==> src/rtl/async_fifo_write_arbiter.sv <==
// async_fifo_write_arbiter
//   Round-robin arbiter that merges NUM_REQ ready/valid requesters into the
//   write port of an asynchronous FIFO (write-clock domain). A requester is
//   granted for a burst of up to MAX_BURST beats. Every burst is followed by
//   one IDLE cycle, which also serves as the arbitration cycle.
// Ports:
//   clk, rst        write-side clock, asynchronous active-high reset
//   req_valid       per-requester beat offer
//   req_data        requester i data at [i*BITS +: BITS]
//   req_ready       per-requester accept (only the owner, only when not full)
//   p_write_full    FIFO full flag (stalls the burst)
//   p_write_en      FIFO write strobe
//   p_write_data    FIFO write data (0 in IDLE)
//   p_grant_id      owner in GRANT, last owner in IDLE
//   p_grant_active  1 while in GRANT
//   p_beats_total   accepted beat count, wraps modulo 2^16
module async_fifo_write_arbiter #(
  parameter int BITS      = 32,
  parameter int NUM_REQ   = 4,
  parameter int MAX_BURST = 4
) (
  input  logic                      clk,
  input  logic                      rst,
  input  logic [NUM_REQ-1:0]        req_valid,
  input  logic [NUM_REQ*BITS-1:0]   req_data,
  output logic [NUM_REQ-1:0]        req_ready,
  input  logic                      p_write_full,
  output logic                      p_write_en,
  output logic [BITS-1:0]           p_write_data,
  output logic [$clog2(NUM_REQ)-1:0] p_grant_id,
  output logic                      p_grant_active,
  output logic [15:0]               p_beats_total
);

  localparam int IW = $clog2(NUM_REQ);
  localparam int BW = (MAX_BURST > 1) ? $clog2(MAX_BURST) : 1;
  localparam logic [IW-1:0] LAST_ID  = IW'(NUM_REQ - 1);
  localparam logic [BW-1:0] BEAT_MAX = BW'(MAX_BURST - 1);

  typedef enum logic {IDLE, GRANT} state_t;

  state_t          state, state_nxt;
  logic [IW-1:0]   owner, last_owner, sel_id;
  logic [BW-1:0]   beat_cnt;
  logic [15:0]     beats_total;
  logic            owner_valid;
  logic [BITS-1:0] owner_data;
  logic            accept;

  // Round-robin pick: lowest valid index above last_owner wins; otherwise
  // wrap to the lowest valid index at or below it. Loops run descending so
  // the final assignment is the smallest matching index in each pass.
  always_comb begin
    sel_id = last_owner;
    for (int unsigned i = NUM_REQ; i > 0; i--) begin
      if (req_valid[i-1] && (IW'(i-1) <= last_owner)) sel_id = IW'(i-1);
    end
    for (int unsigned i = NUM_REQ; i > 0; i--) begin
      if (req_valid[i-1] && (IW'(i-1) > last_owner)) sel_id = IW'(i-1);
    end
  end

  always_comb begin
    owner_valid = 1'b0;
    owner_data  = '0;
    for (int unsigned i = 0; i < NUM_REQ; i++) begin
      if (owner == IW'(i)) begin
        owner_valid = req_valid[i];
        owner_data  = req_data[i*BITS +: BITS];
      end
    end
  end

  assign accept = (state == GRANT) && !p_write_full && owner_valid;

  // State and datapath registers
  always_ff @(posedge clk or posedge rst) begin
    if (rst) begin
      state       <= IDLE;
      owner       <= LAST_ID;
      last_owner  <= LAST_ID;
      beat_cnt    <= '0;
      beats_total <= '0;
    end else begin
      state <= state_nxt;
      if (state == IDLE) begin
        if (|req_valid) begin
          owner    <= sel_id;
          beat_cnt <= '0;
        end
      end else begin
        if (accept) beat_cnt <= beat_cnt + BW'(1);
        if (state_nxt == IDLE) last_owner <= owner;
      end
      if (accept) beats_total <= beats_total + 16'd1;
    end
  end

  // Next-state logic
  always_comb begin
    state_nxt = state;
    case (state)
      IDLE:    if (|req_valid) state_nxt = GRANT;
      GRANT:   if ((accept && (beat_cnt == BEAT_MAX)) || !owner_valid) state_nxt = IDLE;
      default: state_nxt = IDLE;
    endcase
  end

  // Outputs
  always_comb begin
    req_ready = '0;
    if ((state == GRANT) && !p_write_full) begin
      for (int unsigned i = 0; i < NUM_REQ; i++) begin
        req_ready[i] = (owner == IW'(i));
      end
    end
    p_write_en     = accept;
    p_write_data   = (state == GRANT) ? owner_data : '0;
    p_grant_id     = (state == GRANT) ? owner : last_owner;
    p_grant_active = (state == GRANT);
    p_beats_total  = beats_total;
  end

endmodule

==> config.mk <==
export PLATFORM = asap7
export DESIGN_NAME = async_fifo_write_arbiter
export DESIGN_NICKNAME = d
export VERILOG_FILES = /design/src/rtl/async_fifo_write_arbiter.sv
export SDC_FILE = /design/constraint.sdc
export NUM_CORES = 1
export LEC_CHECK = 0
export ABC_AREA = 1
export BUFFER_PORTS_ARGS = -buffer_cell BUFx2_ASAP7_75t_R
export CAP_MARGIN = 20
export CORE_MARGIN = 1
export CORE_UTILIZATION = 46
export CORNER = TC
export DETAILED_ROUTE_END_ITERATION = 8
export PLACE_DENSITY_LB_ADDON = 0.25
export SYNTH_ARGS = -nofsm -noshare
export SYNTH_HDL_FRONTEND = slang
export SYNTH_SLANG_ARGS = --single-unit
==> constraint.sdc <==
# times in ps, capacitances in fF
create_clock -name clk -period 330 [get_ports clk]
set_input_delay 66 -clock clk [delete_from_list [all_inputs] [get_ports clk]]
set_output_delay 66 -clock clk [all_outputs]
set_load 2 [all_outputs]
# Yosys cells after proc, flatten, opt, wreduce, memory -nomap -nowiden
# Cells that the tools add are included.
[word_totals]
wordCells = 62
output_inout_bits = 56
reg_bits = 23
inputBits = 135
[classes]
n_bitwise = 2
eq_ne = 5
n_addsub = 2
magnitude_cmp = 6
n_reduce_logical = 18
n_mux = 24
[ops]
columns = ["cell", "n"]
rows = [
  ["two-way mux 32 bit", 5],
  ["two-way mux 2 bit", 11],
  ["adder 16 x 1 -> 16 bit (second input constant)", 1],
  ["logical AND 1 bit", 9],
  ["equality test 2 bit (second input constant)", 3],
  ["two-way mux 1 bit", 6],
  ["AND reduction 2 bit", 3],
  ["> comparator 2 bit (first input constant)", 2],
  ["<= comparator 2 bit (first input constant)", 2],
  ["two-way mux 4 bit", 1],
  ["OR reduction 4 bit", 1],
  ["adder 2 x 1 -> 2 bit (second input constant)", 1],
  ["equality test 2 x 1 -> 1 bit (second input constant)", 1],
  ["> comparator 1 x 2 -> 1 bit (first input constant)", 1],
  ["<= comparator 1 x 2 -> 1 bit (first input constant)", 1],
  ["zero test 1 bit", 2],
  ["zero test 2 bit", 1],
  ["inequality test 2 x 1 -> 1 bit (second input constant)", 1],
  ["inverter 1 bit", 2],
  ["case mux 1 bit (2 select lines)", 1],
  ["nonzero test 2 bit", 1],
  ["logical OR 1 bit", 1],
]

# Longest topological paths before layout
# Gate-level depths: netlist of run 1.
[depth]
ltp_word = 12
mapped_depth = 9
ltp_nobuf = 7

# Least setup slack after synthesis of run 1
# Ideal clock, no wire load.
[synth_timing]
path_type = "flip-flop to output port"
start = "reg owner[1]"
end = "out p_write_data[22]"
t_arrival_ps = 208.4
stages_incl_launch_ff = 8
n_path_buf = 2
slack_ps = 55.6
required_ps = 264.0
cell_sequence = "DFFASRHQNx1 BUFx12f INVx5 NAND2x2 INVx1 BUFx2 AO22x1 OA21x2"
[synth_between]
elab_chain_len = 6
elab_cells_between_ends = 9
classes_between = "eq/ne (3); mux (5); reduce/logical (1)"
[synth_rtl]
columns = ["item", "line_no", "text"]
rows = [
  ["start: declaration", "43", "logic [IW-1:0] owner, last_owner, sel_id;"],
  ["start signal: assignment", "88", "owner <= sel_id;"],
  ["zero test 2 bit", "67", "if (owner == IW'(i)) begin"],
  ["two-way mux 32 bit (3 in a row)", "67", ""],
  ["two-way mux 32 bit *", "67", ""],
  ["two-way mux 32 bit *", "118", "p_write_data = (state == GRANT) ? owner_data : '0;"],
  ["end: declaration", "29", "output logic [BITS-1:0] p_write_data,"],
]
# Every way passes the cells marked *; elsewhere a longest branch is shown, timed or not.

# Worst setup path after layout of run 1
[layout_timing]
start = "reg owner[0]"
end = "out p_write_data[31]"
# The elaborated chain is that of the path after synthesis.

==> results of run 1 <==
metrics by stage:
| stage | instances | instance area (µm²) |
|---|---|---|
| after floorplan | 330 | 40.47 |
| after detailed placement | 577 | 55.36 |
| final | 606 | 60.77 |
| after global placement | 577 | 55.36 |
| after global routing | 606 | 60.77 |
| after CTS | 598 | 59.36 |
flip-flops by register name, summed over array words and instances, names as in the netlist:
signal / cells
p_beats_total: 16
beat_cnt: 2
p_grant_active: 1
last_owner: 2
owner: 2
worst register-to-register path, stage delays in order, from the launching register on:
cell and delay, ps:
DFFASRHQNx1 73, BUFx6f 30, INVx6 12, NAND2x2 12, BUFx3 20, NOR2x1 11
OAI21x1 21, NAND3x2 19, BUFx6f 39, NOR2x1 37, NOR2x1 14
placed cells by master (no fill, tap or decap):
master	netlist	layout
BUFx2	17	160
AO22x1	64	48
OA21x2	35	35
BUFx6f	2	34
BUFx3	0	33
NOR2x1	26	26
NAND2x1	26	25
DFFASRHQNx1	23	23
TIEHIx1	1	23
INVx1	23	21
OAI21x1	18	18
AO22x2	0	16
XOR2x2	12	12
INVx2	8	9
NAND2x2	8	9
NAND3x1	9	9
AOI21x1	8	8
AND3x1	6	6
AO21x1	5	5
NOR2x2	4	4
NAND3x2	2	2
OR3x1	2	2
INVx3	1	1
INVx6	0	1
OAI22x1	1	1
XOR2x1	1	1
XNOR2x2	1	1
AND2x2	2	1
INVx4	0	1
AND2x6	0	1
AND2x4	0	1
BUFx12f	2	1
metal layers:
metal,GRT usage (%),share of wire [%]
M6,0,0
M4,4.488,17
M2,24.27,28
M5,4.591,7.0
M7,0,0
M3,24.94,47
area by class of cell:
class	instances	area (µm²)	area share (%)
flip-flops and latches	23	8.719	14.35
tie cells	23	1.006	1.655
repair buffers	224	19.48	32.05
well taps	68	1.983	3.263
multi-input cells	231	27.57	45.37
inverters	33	1.720	2.831
clock buffers	4	0.2916	0.4798
repair_timing:
| action | in CTS | in global routing |
|---|---|---|
| pin swaps | 25 | 15 |
| endpoints found under the hold margin | 0 | 0 |
| cloned | 7 | 1 |
| gates resized for setup | 83 | 22 |
| setup buffers | 10 | 7 |
| endpoints found under the setup margin | 37 | 37 |
power breakdown:
part	total (µW)	switching, µW	internal, µW
clock	36.8	24.4	12.4
combinational	887	413	473
sequential	110	18.0	92.3
total	1030	456	578
worst max path at each step:
stage                         from  slack, ps                to  depth (start not counted)
after floorplan           owner[1]         56  p_write_data[22]                          7
after global placement    owner[0]         -2   p_write_data[5]                          7
after detailed placement  owner[0]         -4   p_write_data[5]                          7
after CTS                 owner[1]        -21  p_write_data[31]                          8
after global routing      owner[1]        -31  p_write_data[31]                          8
final                     owner[0]        -19  p_write_data[31]                          7
logic make-up after synthesis:
group           count (synthesis)
xor+xnor                       14
simple gates                   85
other cells                     1
buf+inv                        54
compound gates                131
flops                          23
==> metrics.cfg, run 1 <==
[setup_path]
crit_top_cell=BUFx3
cp_num_buf_inv=4
crit_family=buffers and inverters
crit_slowest_cell=DFFASRHQNx1
crit_chain=BUFx3, NAND2x2, INVx4, BUFx6f, AO22x2, OA21x2, BUFx3
cpPeakStageDelay_ps=79
crit_type=reg -> out
path_max_fanout=8
r2r_end=p_beats_total[2]
crit_required_ps=264
start_kind=register
r2r_start=owner[1]
reg2reg_slack_ps=26
cp-end-kind=output port
r2r_cells=10
cp_data_arrival_time_ps=283

[global_routing]
grt_pass1_vias=3846
grt_usage_pct=11.96
grt_start_max_net_pins=38
grt_pass1_wl_um=1917
grt_remaining_overflow=0

[pwr]
power.total_uw=1034
ir_drop_mv=5.974
p_per_area_mw_per_mm2=17010
p_leak_uw=0.05293

[sta]
fmax_mhz=2863
worst_slew_pin_slew_ps=145.5
fin_crit_ps=349.3
slew_headroom_pct=54.54
finalHoldViolations=0
hold_slack_ps=43.41
maxSlewViolCount=0
fin_ws_ps=-19.27
setup_viol=33
fin_skew_ps=4.269
rsz0062_at_grt=yes
tns_ps=-562.1
fin_crit_sh_pct=105.8

[logic_synthesis]
yosys-top-cells-count=AO22x1 (64), OA21x2 (35), NAND2x1 (26), NOR2x1 (26)
synth_comb_area_leader=compound AO/OA/AOI/OAI gates
synthFlopType=DFFASRHQNx1
synth_seq_cells=23
synth_area_um2=39.51
async_flop_share_pct=100.0
yosysUniqueCellTypes=27
yosys.area_share.simple_pct=23.28
yosys_warnings=1
yosys-top-cells-area=DFFASRHQNx1 (22%), AO22x1 (21%), OA21x2 (9.0%)
synthAdderAreaFrac_pct=0
yosysSeqAreaShare_pct=22.07
synth_area_leader_cell=DFFASRHQNx1
synth_xor_area_share_pct=5.720
synth_compound_gate_area_share_pct=39.45
synth_top_area_share_pct=22.07
syn_avg_cell_area_um2=0.1283
syn_inst=308
post-synth-top-count-cell=AO22x1

[cts]
cts_buffers=3
cts_tree=built
h-tree-depth=1
clockBufferDepth=2
insertion_delay_ps=48
clkTransAtPathRegs_ps=38
hold_buffers=0
root_buffer=BUFx2
cts.sinks=23

[detailed_routing]
vias=4010
routedWlPerCell_um=2.157
wirelength_um=1307
vias_per_cell=6.617
drtPass1Iterations=2
antenna_left=0
drt-m2-wl_um=370
drtIter0Drc=80
drc=0
dr_wl_m3_um=619
wl_m4_um=225

[floorplan]
ios=191
core_area_um2=84.77
start_util_pct=46.61
die_height_um=11.27
num_rows=34
die_area_um2=126.9
die_w_um=11.27

[placed_design]
place.detailed.hpwl_um=970
dp_slack_ps=-3.524
port_buffers=190
place_congestion=0.5547

[outcome]
status=finished, violations left
violations=setup timing

[job]
drv_cap=0

[layout]
area_delta_synth_final_pct=53.80
fillers=455
drive_gt1_share_pct=59.85
nNetsFinal=674
antennaDiodeCount=0
post-route-util_pct=71.69

[min_path]
hp-class=in -> async

Power figures use the tool's default switching activity.
==> run 2, diff against run 1 <==
- CELL_PAD_IN_SITES_DETAIL_PLACEMENT: default -> 1
- CELL_PAD_IN_SITES_GLOBAL_PLACEMENT: default -> 2
- CORE_UTILIZATION: 46 -> 26
==> metrics.cfg, run 2 (same netlist as run 1, synthesis figures left out) <==
[layout]
drive_gt1_share_pct=59.36
area_delta_synth_final_pct=53.54
seq_area_um2=8.719
stdcell_count=619
final_common_cell=BUFx2
antennaDiodeCount=0
largest_register_ffs=16
fillers=997
nNetsFinal=665
multiInputGateArea_um2=27.41
final_cell_mix=BUFx2 (158), AO22x1 (47), BUFx6f (36)

[setup_path]
crit_type=reg -> out
path_max_fanout=33
cp_num_buf_inv=3
cp_data_arrival_time_ps=272
crit_required_ps=264
cpPeakStageDelay_ps=61
crit_chain=BUFx6f, NOR2x2, BUFx6f, AO22x2, OA21x2, BUFx6f
start_kind=register
crit_family=buffers and inverters
crit_top_cell=BUFx6f
crit_slowest_cell=DFFASRHQNx1
cp-end-kind=output port

[detailed_routing]
vias_per_cell=6.281
vias=3888
drc=0
drtIter0Drc=70
antenna_left=0
dr_wl_m3_um=580
drtPass1Iterations=3
wl_m4_um=144
drt-m2-wl_um=548
routedWlPerCell_um=2.191
topRoutingLayerUsed=M5
wirelength_um=1356

[placed_design]
dp_cells=598
port_buffers=190
place.detailed.hpwl_um=1052
place_congestion=0.5939
dp_slack_ps=1.783

[pwr]
p_leak_uw=0.05204
ir_drop_mv=3.723
p_per_area_mw_per_mm2=16750
power.total_uw=1016

[sta]
fin_crit_ps=338.5
hold_slack_ps=37.50
fin_skew_ps=2.936
fmax_mhz=2954
worst_slew_pin_slew_ps=83.22
setup_viol=33
fin_crit_sh_pct=102.6
slew_headroom_pct=73.99
rsz0062_at_grt=yes
finalHoldViolations=0
maxSlewViolCount=0
fin_ws_ps=-8.484
tns_ps=-205.0

[min_path]
hp-class=in -> async

[floorplan]
die_w_um=14.33
num_rows=45
start_util_pct=26.53
core_area_um2=148.9
die_area_um2=205.3
ios=191
die_height_um=14.33

[cts]
clkTransAtPathRegs_ps=24
cts_buffers=3
hold_buffers=0
insertion_delay_ps=53
h-tree-depth=1
clockBufferDepth=2
cts_tree=built
root_buffer=BUFx4
cts.sinks=23

[global_routing]
grt_remaining_overflow=0
grt_pass1_vias=3880
grt_usage_pct=7.945
grt_start_max_net_pins=34
grt_pass1_wl_um=2112

[outcome]
status=finished, violations left
violations=setup timing

[job]
drv_cap=0

[run 2: report_power, final]
group          total [µW]  switching, µW  internal [µW]
clock                44.4           24.9           19.6
combinational         862            407            455
sequential            110           17.0           92.7
total                1020            449            567
[run 2: final timing paths]
kind / start / end / slack [ps] / cells past startpoint
hold reg to reg: p_beats_total[2] / p_beats_total[2] / 71 / 3
min in group clk: p_write_full / beat_cnt[0] / 47 / 3
hold / removal: rst / p_beats_total[0] / 37 / 3
max in group asynchronous: rst / owner[1] / 243 / 3
setup reg to reg: owner[1] / p_beats_total[15] / 52 / 8
setup / recovery: owner[1] / p_write_data[21] / -8 / 6
[run 2: per-stage QoR]
stage / util [%] / area, µm²
floorplan: - / 40.47
finish: 40.73 / 60.67
CTS: 40.06 / 59.66
detailed placement: 37.50 / 55.86
global route: 40.73 / 60.67
global placement: 37.50 / 55.86
[run 2: final cells by class]
cell class / count / share of cell area (%)
multi-input combinational: 230 / 45.18
timing repair buffer: 216 / 30.88
inverter: 33 / 2.956
tap: 90 / 4.326
tie: 23 / 1.658
clock buffer: 4 / 0.6248
sequential: 23 / 14.37
[run 2: worst reg2reg max path: cells and delay by family, from the launching register on]
kind | cells | stage delay [ps]
compound gates | 2 | 35
buf+inv | 3 | 95
flops | 1 | 63
simple gates | 3 | 68
[run 2: layer usage]
layer / up-vias / GRT usage [%]
M7: - / 0
M6: 0 / 0
M5: 0 / 3.169
M4: 86 / 2.543
M3: 284 / 14.58
M2: 2019 / 18.60
M1: 1499 / -
[run 2: what timing repair did]
item | CTS | global route
pin swaps | 25 | 12
gates cloned | 7 | 0
endpoints found under the setup margin | 37 | 37
setup buffers | 8 | 2
gates resized for setup | 86 | 21
==> run 3, diff against run 2 <==
- ABC_AREA: 1 -> default
- CORE_UTILIZATION: 26 -> 25
==> metrics.cfg, run 3 <==
[cts]
root_buffer=BUFx4
clockBufferDepth=2
clkTransAtPathRegs_ps=24
cts_tree=built
cts.sinks=23
h-tree-depth=1
insertion_delay_ps=53
hold_buffers=0
cts_buffers=3

[job]
drv_cap=0

[floorplan]
die_height_um=14.47
ios=191
die_w_um=14.47
start_util_pct=25.78
num_rows=45
core_area_um2=150.9
die_area_um2=209.5

[outcome]
violations=setup timing
status=finished, violations left

[logic_synthesis]
yosys-top-cells-area=DFFASRHQNx1 (22%), AND2x2 (16%), AO21x1 (15%)
synth_area_um2=38.90
async_flop_share_pct=100.0
synth_seq_cells=23
synth_top_area_share_pct=22.41
post-synth-top-count-cell=AND2x2
synthFlopType=DFFASRHQNx1
yosys-top-cells-count=AND2x2 (71), AO21x1 (67), OA211x2 (35), OR2x2 (35), INVx1 (28)
yosysUniqueCellTypes=24
yosysSeqAreaShare_pct=22.41
yosys_warnings=1
synth_area_leader_cell=DFFASRHQNx1
syn_inst=353
syn_avg_cell_area_um2=0.1102

[sta]
fin_crit_sh_pct=108.8
worst_slew_pin_slew_ps=105.9
hold_slack_ps=33.30
fmax_mhz=2785
fin_crit_ps=359.1
tns_ps=-888.5
fin_skew_ps=2.979
maxSlewViolCount=0
slew_headroom_pct=66.89
fin_ws_ps=-29.12
setup_viol=33
finalHoldViolations=0
rsz0062_at_grt=yes

[pwr]
power.total_uw=1092
p_per_area_mw_per_mm2=18440
ir_drop_mv=4.425
p_leak_uw=0.05195

[global_routing]
grt_start_max_net_pins=37
grt_pass1_wl_um=2132
grt_usage_pct=7.814
grt_remaining_overflow=0
grt_pass1_vias=4118

[detailed_routing]
antenna_left=0
drtPass1Iterations=2
vias_per_cell=6.324
drc=0
drtIter0Drc=65
routedWlPerCell_um=2.126
wirelength_um=1399
vias=4161

[setup_path]
crit_type=reg -> out
cpPeakStageDelay_ps=64
path_max_fanout=27
cp_num_buf_inv=3
crit_slowest_cell=DFFASRHQNx1
crit_chain=BUFx3, BUFx4f, AND2x2, AO21x1, OA211x2, BUFx2
crit_required_ps=264
cp-end-kind=output port
start_kind=register
crit_family=buffers and inverters
cp_data_arrival_time_ps=293

[layout]
nNetsFinal=704
drive_gt1_share_pct=67.96
area_delta_synth_final_pct=52.25
largest_register_ffs=16
final_cell_mix=BUFx2 (175), AO21x1 (67), AND2x2 (65)
antennaDiodeCount=0
final_common_cell=BUFx2

[placed_design]
place_congestion=0.5568
dp_slack_ps=10.78
place.detailed.hpwl_um=1074
port_buffers=190

[min_path]
hp-class=in -> async

-- run 3: timing repair --
action | CTS | global route
resized for setup | 49 | 7
pin swaps | 5 | 0
setup buffers | 4 | 0
endpoints found under the setup margin | 33 | 35
hold endpoints to repair | 0 | 0
gates cloned | 4 | 0
-- run 3: report_power, final --
group	leakage (µW)	internal, µW	switching [µW]
combinational	0.0477	533	393
clock	0.000426	19.5	24.5
sequential	0.00383	99.3	23.0
total	0.0520	651	441
-- run 3: per-stage QoR --
step | cell area (µm²) | std cells | util, %
2_1_floorplan | 39.86 | 375 | -
3_3_place_gp | 56.18 | 646 | 37.23
3_5_place_dp | 56.18 | 646 | 37.23
4_1_cts | 58.92 | 658 | 39.04
5_1_grt | 59.22 | 658 | 39.25
6_report | 59.22 | 658 | 39.25
-- run 3: worst paths after layout --
check | startpoint | endpoint | slack, ps | depth (start not counted)
min in group clk | p_beats_total[15] | p_beats_total[15] | 66 | 2
max reg2reg | owner[0] | p_beats_total[6] | 12 | 9
min reg2reg | p_beats_total[15] | p_beats_total[15] | 66 | 2
min | rst | p_beats_total[0] | 33 | 2
max in group asynchronous | rst | p_beats_total[3] | 223 | 3
max | owner[0] | p_write_data[5] | -29 | 6
-- run 3: routing by layer --
| metal | track usage, % | part of all wire, % | wire [µm] |
|---|---|---|---|
| M7 | 0 | 0 | 0 |
| M6 | 0 | 0 | 0 |
| M5 | 3.340 | 8.0 | 112 |
| M4 | 2.226 | 11 | 149 |
| M3 | 14.84 | 43 | 598 |
| M2 | 17.79 | 39 | 539 |
-- run 3: area by class of cell --
type | count | area (µm²)
flip-flops and latches | 23 | 8.719
multi-input cells | 274 | 27.28
repair buffers | 216 | 17.92
inverters | 28 | 1.298
clock buffers | 4 | 0.3791
well taps | 90 | 2.624
fillers | 1066 | 91.68
tie cells | 23 | 1.006
-- run 3: kinds of logic after synthesis --
logic type	share of synthesized area, %
AND/OR/NAND/NOR	31.60
AO/OA/AOI/OAI	32.23
buffers and inverters	8.246
other	0.1124
XOR/XNOR	5.397
flip-flops	22.41
